<file path="src/rtl/ether_tx_scheduler_if.sv">
// rtl/ether_tx_scheduler_if.sv - requester, frame generator and status signals of the tx scheduler
interface ether_tx_scheduler_if;
  logic       req_a;
  logic [6:0] data_a;
  logic       req_b;
  logic [6:0] data_b;
  logic       gnt_a;
  logic       gnt_b;
  logic       done_a;
  logic       done_b;
  logic       tx_start;
  logic       tx_id;
  logic [6:0] tx_data;
  logic       tx_en_mon;
  logic       busy;
  logic       err_timeout;

  // master is the scheduler, slave is the requesters plus frame generator side
  modport master (
    input  req_a, data_a, req_b, data_b, tx_en_mon,
    output gnt_a, gnt_b, done_a, done_b, tx_start, tx_id, tx_data, busy, err_timeout
  );

  modport slave (
    output req_a, data_a, req_b, data_b, tx_en_mon,
    input  gnt_a, gnt_b, done_a, done_b, tx_start, tx_id, tx_data, busy, err_timeout
  );
endinterface

</file>
<file path="src/rtl/ether_tx_scheduler.sv">
// rtl/ether_tx_scheduler.sv - round-robin A/B plus periodic auto frame scheduler for one tx datapath
module ether_tx_scheduler #(
  parameter int IFG_CYCLES    = 12,
  parameter int INTERVAL      = 10000,
  parameter int AUTO_EN       = 1,
  parameter int START_TIMEOUT = 16,
  parameter int MAX_FRAME     = 2047
) (
  input logic                  clk_125,
  input logic                  rst,
  ether_tx_scheduler_if.master bus
);

  localparam int MAX_ST   = (MAX_FRAME > START_TIMEOUT) ? MAX_FRAME : START_TIMEOUT;
  localparam int CNT_MAX  = (MAX_ST > IFG_CYCLES) ? MAX_ST : IFG_CYCLES;
  localparam int CW       = $clog2(CNT_MAX + 1);
  localparam int IW       = $clog2(INTERVAL);

  typedef enum logic [1:0] {IDLE, WAIT_EN, WAIT_END, GAP} state_t;
  typedef enum logic [1:0] {OWN_A, OWN_B, OWN_AUTO} owner_t;

  state_t        state_q, state_d;
  owner_t        owner_q, owner_d;
  logic          last_b_q, last_b_d;
  logic [CW-1:0] cnt_q, cnt_d;
  logic [IW-1:0] ival_q;
  logic          auto_pending_q;
  logic          wrap;
  logic          auto_launch;

  logic          gnt_a_q, gnt_a_d;
  logic          gnt_b_q, gnt_b_d;
  logic          done_a_q, done_a_d;
  logic          done_b_q, done_b_d;
  logic          start_q, start_d;
  logic          err_q, err_d;
  logic          id_q, id_d;
  logic [6:0]    data_q, data_d;
  logic          busy_q;

  assign wrap = (ival_q == IW'(INTERVAL - 1));

  always_comb begin
    state_d     = state_q;
    owner_d     = owner_q;
    last_b_d    = last_b_q;
    cnt_d       = cnt_q;
    id_d        = id_q;
    data_d      = data_q;
    gnt_a_d     = 1'b0;
    gnt_b_d     = 1'b0;
    done_a_d    = 1'b0;
    done_b_d    = 1'b0;
    start_d     = 1'b0;
    err_d       = 1'b0;
    auto_launch = 1'b0;

    case (state_q)
      IDLE: begin
        cnt_d = '0;
        // A wins alone, or on a tie when B was served last
        if (bus.req_a && (!bus.req_b || last_b_q)) begin
          gnt_a_d  = 1'b1;
          start_d  = 1'b1;
          id_d     = 1'b0;
          data_d   = bus.data_a;
          owner_d  = OWN_A;
          last_b_d = 1'b0;
          state_d  = WAIT_EN;
        end else if (bus.req_b) begin
          gnt_b_d  = 1'b1;
          start_d  = 1'b1;
          id_d     = 1'b1;
          data_d   = bus.data_b;
          owner_d  = OWN_B;
          last_b_d = 1'b1;
          state_d  = WAIT_EN;
        end else if (auto_pending_q) begin
          auto_launch = 1'b1;
          start_d     = 1'b1;
          id_d        = 1'b0;
          data_d      = 7'd0;
          owner_d     = OWN_AUTO;
          state_d     = WAIT_EN;
        end
      end

      WAIT_EN: begin
        if (bus.tx_en_mon) begin
          cnt_d   = '0;
          state_d = WAIT_END;
        end else if (cnt_q == CW'(START_TIMEOUT - 1)) begin
          err_d   = 1'b1;
          cnt_d   = '0;
          state_d = GAP;
        end else begin
          cnt_d = cnt_q + 1'b1;
        end
      end

      WAIT_END: begin
        if (!bus.tx_en_mon) begin
          done_a_d = (owner_q == OWN_A);
          done_b_d = (owner_q == OWN_B);
          cnt_d    = '0;
          state_d  = GAP;
        end else if (cnt_q == CW'(MAX_FRAME - 1)) begin
          err_d   = 1'b1;
          cnt_d   = '0;
          state_d = GAP;
        end else begin
          cnt_d = cnt_q + 1'b1;
        end
      end

      GAP: begin
        if (cnt_q == CW'(IFG_CYCLES - 1)) begin
          cnt_d   = '0;
          state_d = IDLE;
        end else begin
          cnt_d = cnt_q + 1'b1;
        end
      end

      default: begin
        cnt_d   = '0;
        state_d = IDLE;
      end
    endcase
  end

  always_ff @(posedge clk_125) begin
    if (rst) begin
      state_q  <= IDLE;
      owner_q  <= OWN_AUTO;
      last_b_q <= 1'b1;
      cnt_q    <= '0;
      gnt_a_q  <= 1'b0;
      gnt_b_q  <= 1'b0;
      done_a_q <= 1'b0;
      done_b_q <= 1'b0;
      start_q  <= 1'b0;
      err_q    <= 1'b0;
      id_q     <= 1'b0;
      data_q   <= 7'd0;
      busy_q   <= 1'b0;
    end else begin
      state_q  <= state_d;
      owner_q  <= owner_d;
      last_b_q <= last_b_d;
      cnt_q    <= cnt_d;
      gnt_a_q  <= gnt_a_d;
      gnt_b_q  <= gnt_b_d;
      done_a_q <= done_a_d;
      done_b_q <= done_b_d;
      start_q  <= start_d;
      err_q    <= err_d;
      id_q     <= id_d;
      data_q   <= data_d;
      busy_q   <= (state_d != IDLE);
    end
  end

  // a wrap on the launch cycle re-arms the pending flag, so only one auto frame is ever queued
  always_ff @(posedge clk_125) begin
    if (rst) begin
      ival_q         <= '0;
      auto_pending_q <= 1'b0;
    end else begin
      ival_q <= wrap ? '0 : ival_q + 1'b1;
      if (wrap && (AUTO_EN != 0)) begin
        auto_pending_q <= 1'b1;
      end else if (auto_launch) begin
        auto_pending_q <= 1'b0;
      end
    end
  end

  assign bus.gnt_a       = gnt_a_q;
  assign bus.gnt_b       = gnt_b_q;
  assign bus.done_a      = done_a_q;
  assign bus.done_b      = done_b_q;
  assign bus.tx_start    = start_q;
  assign bus.tx_id       = id_q;
  assign bus.tx_data     = data_q;
  assign bus.busy        = busy_q;
  assign bus.err_timeout = err_q;

endmodule

</file>
<file path="src/flat_wrapper.sv">
// flat-port wrapper written by rule: the top's interface ports become plain ports
module ether_tx_scheduler_flat 
#(
  parameter int IFG_CYCLES    = 12,
  parameter int INTERVAL      = 10000,
  parameter int AUTO_EN       = 1,
  parameter int START_TIMEOUT = 16,
  parameter int MAX_FRAME     = 2047
)
  (clk_125, rst, bus_req_a, bus_data_a, bus_req_b, bus_data_b, bus_tx_en_mon, bus_gnt_a, bus_gnt_b, bus_done_a, bus_done_b, bus_tx_start, bus_tx_id, bus_tx_data, bus_busy, bus_err_timeout);
  ether_tx_scheduler_if bus_i ();
  input logic clk_125;
  input logic rst;
  input wire logic [$bits(bus_i.req_a)-1:0] bus_req_a;
  input wire logic [$bits(bus_i.data_a)-1:0] bus_data_a;
  input wire logic [$bits(bus_i.req_b)-1:0] bus_req_b;
  input wire logic [$bits(bus_i.data_b)-1:0] bus_data_b;
  input wire logic [$bits(bus_i.tx_en_mon)-1:0] bus_tx_en_mon;
  output wire logic [$bits(bus_i.gnt_a)-1:0] bus_gnt_a;
  output wire logic [$bits(bus_i.gnt_b)-1:0] bus_gnt_b;
  output wire logic [$bits(bus_i.done_a)-1:0] bus_done_a;
  output wire logic [$bits(bus_i.done_b)-1:0] bus_done_b;
  output wire logic [$bits(bus_i.tx_start)-1:0] bus_tx_start;
  output wire logic [$bits(bus_i.tx_id)-1:0] bus_tx_id;
  output wire logic [$bits(bus_i.tx_data)-1:0] bus_tx_data;
  output wire logic [$bits(bus_i.busy)-1:0] bus_busy;
  output wire logic [$bits(bus_i.err_timeout)-1:0] bus_err_timeout;
  assign bus_i.req_a = bus_req_a;
  assign bus_i.data_a = bus_data_a;
  assign bus_i.req_b = bus_req_b;
  assign bus_i.data_b = bus_data_b;
  assign bus_i.tx_en_mon = bus_tx_en_mon;
  assign bus_gnt_a = bus_i.gnt_a;
  assign bus_gnt_b = bus_i.gnt_b;
  assign bus_done_a = bus_i.done_a;
  assign bus_done_b = bus_i.done_b;
  assign bus_tx_start = bus_i.tx_start;
  assign bus_tx_id = bus_i.tx_id;
  assign bus_tx_data = bus_i.tx_data;
  assign bus_busy = bus_i.busy;
  assign bus_err_timeout = bus_i.err_timeout;
  ether_tx_scheduler #(.IFG_CYCLES(IFG_CYCLES), .INTERVAL(INTERVAL), .AUTO_EN(AUTO_EN), .START_TIMEOUT(START_TIMEOUT), .MAX_FRAME(MAX_FRAME)) u_core (.clk_125(clk_125), .rst(rst), .bus(bus_i));
endmodule
</file>
<file path="config.mk">
export PLATFORM = ihp-sg13g2
export DESIGN_NAME = ether_tx_scheduler_flat
export DESIGN_NICKNAME = d
export VERILOG_FILES = /design/src/rtl/ether_tx_scheduler_if.sv /design/src/rtl/ether_tx_scheduler.sv /design/src/flat_wrapper.sv
export SDC_FILE = /design/constraint.sdc
export NUM_CORES = 1
export LEC_CHECK = 0
export BUFFER_PORTS_ARGS = -buffer_cell sg13g2_buf_4
export CAP_MARGIN = 10
export CORE_UTILIZATION = 57
export CTS_CLUSTER_DIAMETER = 60
export CTS_CLUSTER_SIZE = 8
export DETAILED_ROUTE_END_ITERATION = 10
export GPL_ROUTABILITY_DRIVEN = 0
export PLACE_DENSITY = 0.8
export SKIP_LAST_GASP = 1
export SLEW_MARGIN = 20
export SYNTH_ARGS = -nofsm -noshare
export SYNTH_HDL_FRONTEND = slang
export SYNTH_SLANG_ARGS = --single-unit
</file>
<file path="constraint.sdc">
create_clock -name clk_125 -period 1.8 [get_ports clk_125]
set_input_delay 0 -clock clk_125 [delete_from_list [all_inputs] [get_ports clk_125]]
set_output_delay 0 -clock clk_125 [all_outputs]
set_load 0.02 [all_outputs]
</file>
# Yosys cells after proc, flatten, opt, wreduce, memory -nomap -nowiden
# Index checks and enable logic that the tools add are counted.
# totals
regBits	46
in_bits	19
out_inout_bits	15
word_cells	83
# op_classes
addsub	2
n_eq_ne	8
mux	41
bitwise_logic	2
reduce_logical	15
# op_table
cell	n
two-way mux 11 bit	5
one-hot mux 11 bit (4 select lines)	1
equality test 11 x 4 -> 1 bit (second input constant)	2
two-way mux 2 bit	11
two-way mux 7 bit	3
two-way mux 1 bit	19
adder 14 x 1 -> 14 bit (second input constant)	1
equality test 14 bit (second input constant)	1
adder 11 x 1 -> 11 bit (second input constant)	1
equality test 11 bit (second input constant)	1
one-hot mux 2 bit (4 select lines)	1
nonzero test 2 bit	3
OR reduction 3 bit	2
equality test 2 x 1 -> 1 bit (second input constant)	2
equality test 2 bit (second input constant)	2
zero test 2 bit	2
AND reduction 2 bit	2
OR reduction 2 bit	2
nonzero test 3 bit	1
NOT 1 bit	2
one-hot mux 1 bit (2 select lines)	1
logical AND 1 bit	1
zero test 1 bit	1
logical OR 1 bit	1

# Longest topological paths before layout
# Gate-level depths: netlist of run 1.
# logic_depth
depth_word	7
ltp_mapped	6
ltp_nobuf	4

# Worst setup path before layout of run 1
# No wires, ideal clock.
# synth_timing
path_type	register -> register
startpoint	register u_core.cnt_q[5]
endpoint	register u_core.cnt_q[3]
setup_ns	0.129
arrival_ns	0.901
required_ns	1.671
setup_slack_ns	0.770
path_stages_with_launch	5
path_buffers	0
period_less_slack_ns	1.030
cell_sequence	dfrbpq_1 nand4_1 or4_1 a21oi_2 nor4_1
# synth_via
elab_chain_len	4
word_cells_on_any_way	9
cone_classes	3 x eq/ne; 6 x mux
# synth_rtl
element	line	rtl
start, declared	ether_tx_scheduler.sv:25	logic [CW-1:0] cnt_q, cnt_d;
start signal, assigned	ether_tx_scheduler.sv:151	cnt_q <= cnt_d;
equality test 11 bit / equality test 11 x 4 -> 1 bit (equally long branches)	ether_tx_scheduler.sv:107, ether_tx_scheduler.sv:92	
two-way mux 11 bit (on tied branches)	ether_tx_scheduler.sv:107, ether_tx_scheduler.sv:92	
two-way mux 11 bit (on tied branches)	ether_tx_scheduler.sv:102, ether_tx_scheduler.sv:89	
one-hot mux 11 bit (4 select lines) (*)	ether_tx_scheduler.sv:58	case (state_q)
# Mark *: on every way between the ends. The rest lies on a longest branch, timed or not.
# A chain may end at the register's enable or synchronous reset.

# Worst setup path after layout of run 1
# layout_timing
startpoint	register u_core.cnt_q[5]
endpoint	register u_core.err_q (netlist: u_core.bus.err_timeout)
# layout_via
elab_chain_len	4
word_cells_on_any_way	7
cone_classes	2 x eq/ne; 5 x mux
# layout_rtl
element	line	rtl
equality test 11 bit / equality test 11 x 4 -> 1 bit (equally long branches)	ether_tx_scheduler.sv:107, ether_tx_scheduler.sv:92	
two-way mux 1 bit (on tied branches)	ether_tx_scheduler.sv:107, ether_tx_scheduler.sv:92	
two-way mux 1 bit (on tied branches)	ether_tx_scheduler.sv:102, ether_tx_scheduler.sv:89	
one-hot mux 1 bit (2 select lines) (*)	ether_tx_scheduler.sv:58	
end signal, assigned	ether_tx_scheduler.sv:157	err_q <= err_d;
end, declared	ether_tx_scheduler.sv:36	logic err_q, err_d;
# Marked as above.

==> flow_metrics.py, run 1 <==
metrics = {
    "place": {
        "hpwl_um": 5470,
        "dp_cells": 331,
        "port_buffers": 33,
        "pre_cts_slack_ps": 465,
    },
    "yosys": {
        "synthCells": 251,
        "synth_top_cell_by_area": "dfrbpq_1",
        "synthTopCellsByArea": "dfrbpq_1, nor2_1, nor3_1, xnor2_1, nand2_1",
        "synth.avg_cell_area_um2": 16.5,
        "syn_area_um2": 4140,
        "synthTopCellsByCount": "dfrbpq_1, nor2_1, nor3_1",
        "synth_warnings": 1,
        "yosys.cell_types.count": 27,
        "yosysSeqAreaShare_pct": 53.2,
        "synth.most_common_cell": "dfrbpq_1",
        "ys_ff_latch": 45,
        "yosys.area.top_type_share_pct": 53.2,
        "ys.flop_type": "dfrbpq_1",
    },
    "timing": {
        "setup_slack_ps": 271,
        "finalCritPeriodShare_pct": 85.0,
        "finalCriticalPeriod_ps": 1530,
        "skew_ps": 7.42,
        "rsz0062_at_grt": "no",
        "fmaxAchievable_ghz": 0.654,
        "drv_slew": 0,
        "maxSlewHeadroom_pct": 87.2,
        "worst_slew_pin_slew_ps": 321,
        "drv_fanout": 0,
        "finalHoldViolCount": 0,
        "final.setup.tns_ps": 0,
        "setup_viol": 0,
    },
    "floorplanning": {
        "initial_core_util_pct": 58.6,
        "rows": 22,
        "die_w_um": 120,
        "die_y_um": 120,
        "die_area_um2": 14500,
        "core_area_um2": 7070,
        "io-pin-count": 34,
        "tap_cells": 0,
    },
    "finish": {
        "area_delta_synth_final_pct": 23.9,
        "stdcell_count": 345,
        "num_antenna_cells": 0,
        "nets": 363,
        "drive_above_1_share_pct": 12.8,
        "fillerInstances": 341,
    },
    "worst_setup_path": {
        "crit_path_end_kind": "register",
        "required_ps": 1900,
        "critPathKind": "register to register",
        "worstReg2RegEnd": "u_core.bus.err_timeout$_SDFF_PP0_",
        "cp-startpoint": "u_core.cnt_q[5]$_SDFF_PP0_",
        "r2r_slack_ps": 270,
        "crit_path_max_fanout": 6,
        "crit_arrival_ps": 1630,
        "r2r_cells": 5,
        "critPathLaunchType": "register",
        "reg2reg_from": "u_core.cnt_q[5]$_SDFF_PP0_",
    },
    "pwr": {
        "ir_drop_v": 0.00320,
        "p_per_area_nw_per_um2": 399,
        "leakage_uw": 0.142,
    },
    "route": {
        "drtIter0Drc": 148,
        "vias_per_cell": 5.42,
        "num_vias": 1871,
        "ant_nets": 0,
        "wirelength_um": 7150,
        "wl_per_cell_um": 20.7,
        "drc": 0,
        "first_pass_iters": 4,
    },
    "hold_path": {
        "min_from": "bus_data_b[4]",
        "hold_path.class": "input port to register",
        "min_path_cells": 5,
        "holdPathEnd": "u_core.bus.tx_data[4]$_SDFFE_PP0P_",
    },
    "clock_network": {
        "cts_tree": "done",
        "cts_htree_levels": 3,
        "root_buffer": "buf_4",
        "numClockSinks": 45,
        "cts_setup_buffers": 0,
        "clk_pin_slew_ps": 50,
        "clkLatencyLatePin_ps": 220,
        "clock_path_buffers": 2,
        "numCtsBuffers": 9,
    },
    "global_route": {
        "antenna_found_initial": 0,
        "grt_start_max_net_pins": 9,
        "grt_use_total_pct": 7.29,
        "grt_pass1_vias": 1931,
        "grt_remaining_overflow": 0,
        "grt_pass1_wl_um": 11600,
    },
    "run_status": {
        "outcome": "complete, no violations",
    },
    "run": {
        "drv_cap": 0,
    },
}
-- worst max path at each step --
stage | slack [ps] | depth (start not counted) | end
floorplan | 770 | 4 | u_core.cnt_q[3]$_SDFF_PP0_
global placement | 530 | 5 | u_core.ival_q[9]$_SDFF_PP0_
detailed placement | 470 | 5 | u_core.ival_q[10]$_SDFF_PP0_
CTS | 290 | 5 | u_core.bus.err_timeout$_SDFF_PP0_
global route | 90 | 5 | u_core.bus.err_timeout$_SDFF_PP0_
finish | 270 | 5 | u_core.bus.err_timeout$_SDFF_PP0_
-- critical path: stages (launching register included) --
cell	delay (ps)
dfrbpq_1	240
nand4_1	240
nor4_1	270
nand4_1	160
a21oi_1	110
dlygate4sd3_1	390
-- sequential cells by signal, summed over array words and instances, names as in the netlist --
signal / cells
u_core.auto_pending_q: 1
u_core.bus.busy: 1
u_core.bus.done_a: 1
u_core.bus.done_b: 1
u_core.bus.err_timeout: 1
u_core.bus.gnt_a: 1
u_core.bus.gnt_b: 1
u_core.bus.tx_data: 7
u_core.bus.tx_start: 1
u_core.cnt_q: 11
u_core.ival_q: 14
u_core.last_b_q: 1
u_core.owner_q: 2
u_core.state_q: 2
-- logic make-up after synthesis --
family | after synthesis | share of synthesized area [%]
other cells | 1 | 0.175
compound gates | 22 | 5.04
simple gates | 143 | 30.9
buf+inv | 18 | 2.98
xor+xnor | 22 | 7.71
flops | 45 | 53.2
-- routing by layer --
metal	wire, um	vias up	track usage (%)
Metal1	-	1035	-
Metal2	3860	793	18.9
Metal3	2950	43	11.0
Metal4	349	0	0.264
Metal5	0	-	0
-- area by class of cell --
type,count,area [um^2],area share [%]
flip-flops and latches,45,2200,42.9
repair buffers,47,599,11.7
multi-input cells,187,1810,35.2
inverters,9,49.0,0.954
tie cells,45,327,6.36
clock buffers,9,131,2.55
clock inverters,3,16.3,0.318
-- cells in the final DEF, fill, tap and decap left out, types with 4 or more instances in the layout --
cell type   n
xor2_1      7
tiehi      45
nor2b_1     4
and3_1      8
buf_4      42
nor2_1     38
nor4_1      9
inv_1      12
dfrbpq_1   45
o21ai_1     8
nand4_1     8
xnor2_1    15
buf_1      12
and2_1      6
nand2_1    20
a21oi_1    12
nand3_1     8
nor3_1     29
nand2b_1    4
-- stage by stage --
| step | power (uW) | hold WS, ps | instance area (um^2) | util [%] |
|---|---|---|---|---|
| floorplan | 1560 | 124 | 4460 | - |
| global placement | 1640 | 171 | 4950 | 70.1 |
| detailed placement | 1650 | 169 | 4950 | 70.1 |
| CTS | 2070 | 43.7 | 5130 | 72.7 |
| global route | 2120 | 64.0 | 5130 | 72.7 |
| finish | 2050 | 60.3 | 5130 | 72.7 |
-- timing repair --
item | in CTS | in global routing
hold endpoints to repair | 2 | 0
gates resized for setup | 0 | 0
hold buffers | 2 | 0
endpoints found under the setup margin | 0 | 0
-- where the power goes --
| group | internal (uW) | switching (uW) | total, uW |
|---|---|---|---|
| registers | 1410 | 24.1 | 1430 |
| clock network | 189 | 218 | 407 |
| logic | 92.9 | 115 | 208 |
(Power assumes the default switching activity.)
==> inputs of run 2 (changes only) <==
--- a/config.mk
+++ b/config.mk
@@ -7,12 +7,12 @@
 export LEC_CHECK = 0
 export BUFFER_PORTS_ARGS = -buffer_cell sg13g2_buf_4
 export CAP_MARGIN = 10
-export CORE_UTILIZATION = 57
+export CORE_UTILIZATION = 51
 export CTS_CLUSTER_DIAMETER = 60
 export CTS_CLUSTER_SIZE = 8
 export DETAILED_ROUTE_END_ITERATION = 10
 export GPL_ROUTABILITY_DRIVEN = 0
-export PLACE_DENSITY = 0.8
+export PLACE_DENSITY = 0.76
 export SKIP_LAST_GASP = 1
 export SLEW_MARGIN = 20
 export SYNTH_ARGS = -nofsm -noshare
==> constraint.sdc (replaced) <==
create_clock -name clk_125 -period 1.35 [get_ports clk_125]
set_input_delay 0 -clock clk_125 [delete_from_list [all_inputs] [get_ports clk_125]]
set_output_delay 0 -clock clk_125 [all_outputs]
set_load 0.02 [all_outputs]
==> flow_metrics.py, run 2 (synthesis results as in run 1) <==
metrics = {
    "run_status": {
        "outcome": "complete, no violations",
    },
    "clock_network": {
        "clk_pin_slew_ps": 50,
        "clkLatencyLatePin_ps": 230,
        "cts_tree": "done",
        "numCtsBuffers": 9,
        "numClockSinks": 45,
        "ctsHoldBuffers": 4,
        "cts_resized": 0,
        "root_buffer": "buf_4",
        "cts_setup_buffers": 0,
        "cts_htree_levels": 3,
        "clock_path_buffers": 2,
    },
    "worst_setup_path": {
        "required_ps": 1460,
        "critPathKind": "register to register",
        "critPathLaunchType": "register",
        "crit_path_end_kind": "register",
        "crit_chain": "nand4_1 -> nor4_1 -> a21o_1 -> buf_1 -> nor2_1",
        "critPathBufInv": 1,
        "crit_path_max_fanout": 6,
        "crit_arrival_ps": 1290,
        "cp_top_family": "simple AND/OR/NAND/NOR gates",
        "crit_slowest_cell": "nor4_1",
        "cp_slowest_stage_delay_ps": 250,
    },
    "run": {
        "drv_cap": 0,
    },
    "route": {
        "num_vias": 1898,
        "vias_per_cell": 5.42,
        "wl_per_cell_um": 19.3,
        "drtIter0Drc": 93,
        "ant_nets": 0,
        "first_pass_iters": 4,
        "drc": 0,
        "wirelength_um": 6770,
    },
    "floorplanning": {
        "die_area_um2": 15700,
        "tap_cells": 0,
        "rows": 23,
        "initial_core_util_pct": 53.1,
        "core_area_um2": 7800,
        "die_y_um": 125,
        "io-pin-count": 34,
        "die_w_um": 125,
    },
    "finish": {
        "num_antenna_cells": 0,
        "largest-register": "u_core.ival_q",
        "fin_util_pct": 66.5,
        "largest_reg_flops": 14,
        "drive_above_1_share_pct": 12.6,
        "final_cell_mix": "dfrbpq_1, tiehi, buf_4",
        "nets": 368,
        "stdcell_count": 350,
        "area_delta_synth_final_pct": 25.2,
    },
    "timing": {
        "fmaxAchievable_ghz": 0.846,
        "drv_fanout": 0,
        "maxSlewHeadroom_pct": 88.0,
        "final.setup.tns_ps": 0,
        "worst_slew_pin_slew_ps": 301,
        "finalCriticalPeriod_ps": 1180,
        "rsz0062_at_grt": "no",
        "finalHoldViolCount": 0,
        "setup_slack_ps": 168,
        "setup_viol": 0,
        "drv_slew": 0,
        "finalCritPeriodShare_pct": 87.5,
        "hold_ws_ps": 63.4,
        "skew_ps": 7.34,
    },
    "place": {
        "hpwl_um": 5330,
        "dp_cells": 334,
        "pre_cts_slack_ps": 169,
        "port_buffers": 33,
    },
    "global_route": {
        "grt_remaining_overflow": 0,
        "grt_pass1_vias": 1927,
        "antenna_found_initial": 0,
        "grt_use_total_pct": 6.28,
        "grt_start_max_net_pins": 9,
        "grt_pass1_wl_um": 11000,
    },
    "pwr": {
        "p_per_area_nw_per_um2": 525,
        "ir_drop_v": 0.00515,
        "leakage_uw": 0.190,
    },
    "hold_path": {
        "hold_path.class": "input port to register",
    },
}
## run 2: cell types whose count changed in the layout (fill, tap and decap cells not counted)
cell and change:
dlygate4sd3_1 +2, buf_1 +3
## run 2: worst reg2reg max path, stage delays in order, from the launching register on
cell and delay, ps:
dfrbpq_1 230, nand4_1 150, nor4_1 250, a21o_1 230, buf_1 140, nor2_1 70
## run 2: per-layer routing
layer	wire [um]	GRT usage, %
Metal2	4060	17.8
Metal4	197	0
Metal3	2510	8.54
Metal5	0	0
## run 2: worst paths after layout
kind / startpoint / endpoint / slack [ps] / cells after the start
hold reg to reg: u_core.owner_q[0]$_SDFFE_PP0P_ / u_core.bus.done_a$_SDFF_PP0_ / 290 / 1
setup reg to reg: u_core.ival_q[1]$_SDFF_PP0_ / u_core.ival_q[10]$_SDFF_PP0_ / 170 / 5
setup / recovery: u_core.ival_q[1]$_SDFF_PP0_ / u_core.ival_q[10]$_SDFF_PP0_ / 170 / 5
hold / removal: bus_data_b[6] / u_core.bus.tx_data[6]$_SDFFE_PP0P_ / 60 / 5
## run 2: layout make-up
cell class | count | area [um^2]
clock buffers | 9 | 131
clock inverters | 3 | 16.3
fillers | 382 | 2620
inverters | 9 | 49.0
multi-input cells | 187 | 1810
flip-flops and latches | 45 | 2200
tie cells | 45 | 327
repair buffers | 52 | 653
## run 2: stage by stage
step	total power (uW)	instance area [um^2]
2_1_floorplan	2080	4460
4_1_cts	2750	5190
3_5_place_dp	2200	4980
3_3_place_gp	2190	4980
6_report	2720	5190
5_1_grt	2830	5190
## run 2: report_power, final
part	internal [uW]	total [uW]	switching (uW)
logic	130	277	147
registers	1880	1910	30.2
clock network	252	539	287
total	2260	2720	465
==> inputs of run 3 (changes only) <==
--- a/config.mk
+++ b/config.mk
@@ -7,12 +7,12 @@
 export LEC_CHECK = 0
 export BUFFER_PORTS_ARGS = -buffer_cell sg13g2_buf_4
 export CAP_MARGIN = 10
-export CORE_UTILIZATION = 51
+export CORE_UTILIZATION = 57
 export CTS_CLUSTER_DIAMETER = 60
 export CTS_CLUSTER_SIZE = 8
 export DETAILED_ROUTE_END_ITERATION = 10
 export GPL_ROUTABILITY_DRIVEN = 0
-export PLACE_DENSITY = 0.76
+export PLACE_DENSITY = 0.8
 export SKIP_LAST_GASP = 1
 export SLEW_MARGIN = 20
 export SYNTH_ARGS = -nofsm -noshare
==> constraint.sdc (replaced) <==
create_clock -name clk_125 -period 1.5 [get_ports clk_125]
set_input_delay 0 -clock clk_125 [delete_from_list [all_inputs] [get_ports clk_125]]
set_output_delay 0 -clock clk_125 [all_outputs]
set_load 0.02 [all_outputs]
==> flow_metrics.py, run 3 (synthesis results as in run 1) <==
metrics = {
    "place": {
        "dpl_cell_area_um2": 4960,
        "hpwl_um": 5190,
        "dp_cells": 332,
        "port_buffers": 33,
    },
    "worst_setup_path": {
        "crit_path_end_kind": "register",
        "crit_slowest_cell": "or4_1",
        "reg2reg_from": "u_core.cnt_q[5]$_SDFF_PP0_",
        "critPathKind": "register to register",
        "r2r_cells": 5,
        "r2r_slack_ps": 260,
        "crit_path_max_fanout": 8,
        "crit_arrival_ps": 1340,
        "required_ps": 1610,
        "cp_slowest_stage_delay_ps": 280,
        "crit_chain": "nand4_1 -> or4_1 -> a21oi_2 -> buf_1 -> nor2_1",
        "critPathLaunchType": "register",
        "worstReg2RegEnd": "u_core.cnt_q[7]$_SDFF_PP0_",
    },
    "clock_network": {
        "cts_tree": "done",
        "clkLatencyLatePin_ps": 230,
        "cts_htree_levels": 3,
        "numClockSinks": 45,
        "clock_path_buffers": 2,
        "clk_pin_slew_ps": 50,
        "root_buffer": "buf_4",
        "cts_setup_buffers": 0,
        "numCtsBuffers": 9,
    },
    "global_route": {
        "grt_pass1_wl_um": 11000,
        "antenna_found_initial": 0,
        "grt_pass1_vias": 1905,
        "grt_remaining_overflow": 0,
        "grt_start_max_net_pins": 9,
        "grt_use_total_pct": 6.78,
    },
    "timing": {
        "fmaxAchievable_ghz": 0.809,
        "worst_slew_pin_slew_ps": 283,
        "final.setup.tns_ps": 0,
        "rsz0062_at_grt": "no",
        "finalHoldViolCount": 0,
        "skew_ps": 6.16,
        "drv_slew": 0,
        "setup_viol": 0,
        "maxSlewHeadroom_pct": 88.7,
        "finalCritPeriodShare_pct": 82.4,
        "finalCriticalPeriod_ps": 1240,
        "drv_fanout": 0,
    },
    "pwr": {
        "p_sw_share_pct": 17.3,
        "ir_drop_v": 0.00534,
        "leakage_uw": 0.144,
        "p_clk_share_pct": 19.9,
        "power.internal_uw": 2030,
        "comb_power_share_pct": 10.2,
        "power_frac_seq_pct": 70.0,
        "power_switching_uw": 423,
        "p_per_area_nw_per_um2": 476,
        "total_power_uw": 2450,
    },
    "finish": {
        "drive_above_1_share_pct": 12.7,
        "stdcell_count": 347,
        "design_area_um2": 5160,
        "final_cell_mix": "dfrbpq_1, tiehi, buf_4",
        "largest_reg_flops": 14,
        "nets": 365,
        "largest-register": "u_core.ival_q",
        "num_antenna_cells": 0,
        "area_delta_synth_final_pct": 24.5,
        "fin_util_pct": 73.0,
    },
    "route": {
        "wl_metal3_um": 2780,
        "drc": 0,
        "num_vias": 1858,
        "topRoutingLayerUsed": "Metal4",
        "wl_metal2_um": 3780,
        "vias_per_cell": 5.35,
        "wirelength_um": 6630,
        "wl_per_cell_um": 19.1,
        "ant_nets": 0,
        "first_pass_iters": 4,
        "dr_wl_metal4_um": 76,
        "drtIter0Drc": 85,
    },
    "floorplanning": {
        "tap_cells": 0,
        "die_y_um": 120,
        "io-pin-count": 34,
        "initial_core_util_pct": 58.6,
        "core_area_um2": 7070,
        "rows": 22,
        "die_area_um2": 14500,
        "die_w_um": 120,
    },
    "hold_path": {
        "min_path_cells": 5,
        "min_from": "bus_data_b[5]",
        "holdPathEnd": "u_core.bus.tx_data[5]$_SDFFE_PP0P_",
        "hold_path.class": "input port to register",
    },
    "run_status": {
        "outcome": "complete, no violations",
    },
    "run": {
        "drv_cap": 0,
    },
}
run 3: cell count changes in the layout (fill, tap and decap cells not counted), sizes merged:
cell,before,now
dlygate4sd3,4,3
buf,57,55
run 3: repair_timing:
item	CTS	global route
hold buffers	3	0
endpoints found under the hold margin	3	0
gates resized for setup	0	0
run 3: final cells by class:
cell class / instances / area [um^2]
Fill cell: 329 / 1910
Inverter: 9 / 49.0
Timing Repair Buffer: 49 / 622
Clock inverter: 3 / 16.3
Multi-Input combinational cell: 187 / 1810
Tie cell: 45 / 327
Clock buffer: 9 / 131
Sequential cell: 45 / 2200
run 3: power groups by stage:
stage	registers, uW	logic, uW	clock network [uW]
after floorplan	1750	119	0
final	1720	249	487
after detailed placement	1740	243	0
after CTS	1710	249	507
after global placement	1730	239	0
after global routing	1720	277	548
run 3: worst max-delay path by stage:
stage,startpoint,endpoint,slack [ps],cells after the start
2_1_floorplan,u_core.cnt_q[5]$_SDFF_PP0_,u_core.cnt_q[3]$_SDFF_PP0_,470,4
3_3_place_gp,u_core.cnt_q[5]$_SDFF_PP0_,u_core.cnt_q[6]$_SDFF_PP0_,320,5
3_5_place_dp,u_core.cnt_q[5]$_SDFF_PP0_,u_core.cnt_q[5]$_SDFF_PP0_,260,5
4_1_cts,u_core.cnt_q[5]$_SDFF_PP0_,u_core.cnt_q[5]$_SDFF_PP0_,260,5
5_1_grt,u_core.cnt_q[5]$_SDFF_PP0_,u_core.cnt_q[7]$_SDFF_PP0_,170,5
6_report,u_core.cnt_q[5]$_SDFF_PP0_,u_core.cnt_q[7]$_SDFF_PP0_,260,5
run 3: worst max-delay path: cells and delay by family, from the launching register on:
kind | cells | cell delay, ps
DFF | 1 | 240
and+or+nand+nor | 3 | 610
AOI/OAI and AO/OA | 1 | 90
buffers and inverters | 1 | 180
run 3: stage by stage:
stage | worst slack [ps] | hold WS (ps)
finish | 264 | 56.2
global route | 166 | 57.1
CTS | 263 | 44.0
detailed placement | 262 | 167
global placement | 323 | 168
floorplan | 470 | 124
run 3: routing by layer:
layer / track usage [%] / up-vias
Metal1: - / 1042
Metal5: 0 / -
Metal2: 17.2 / 798
Metal4: 0.0660 / 0
Metal3: 10.6 / 18
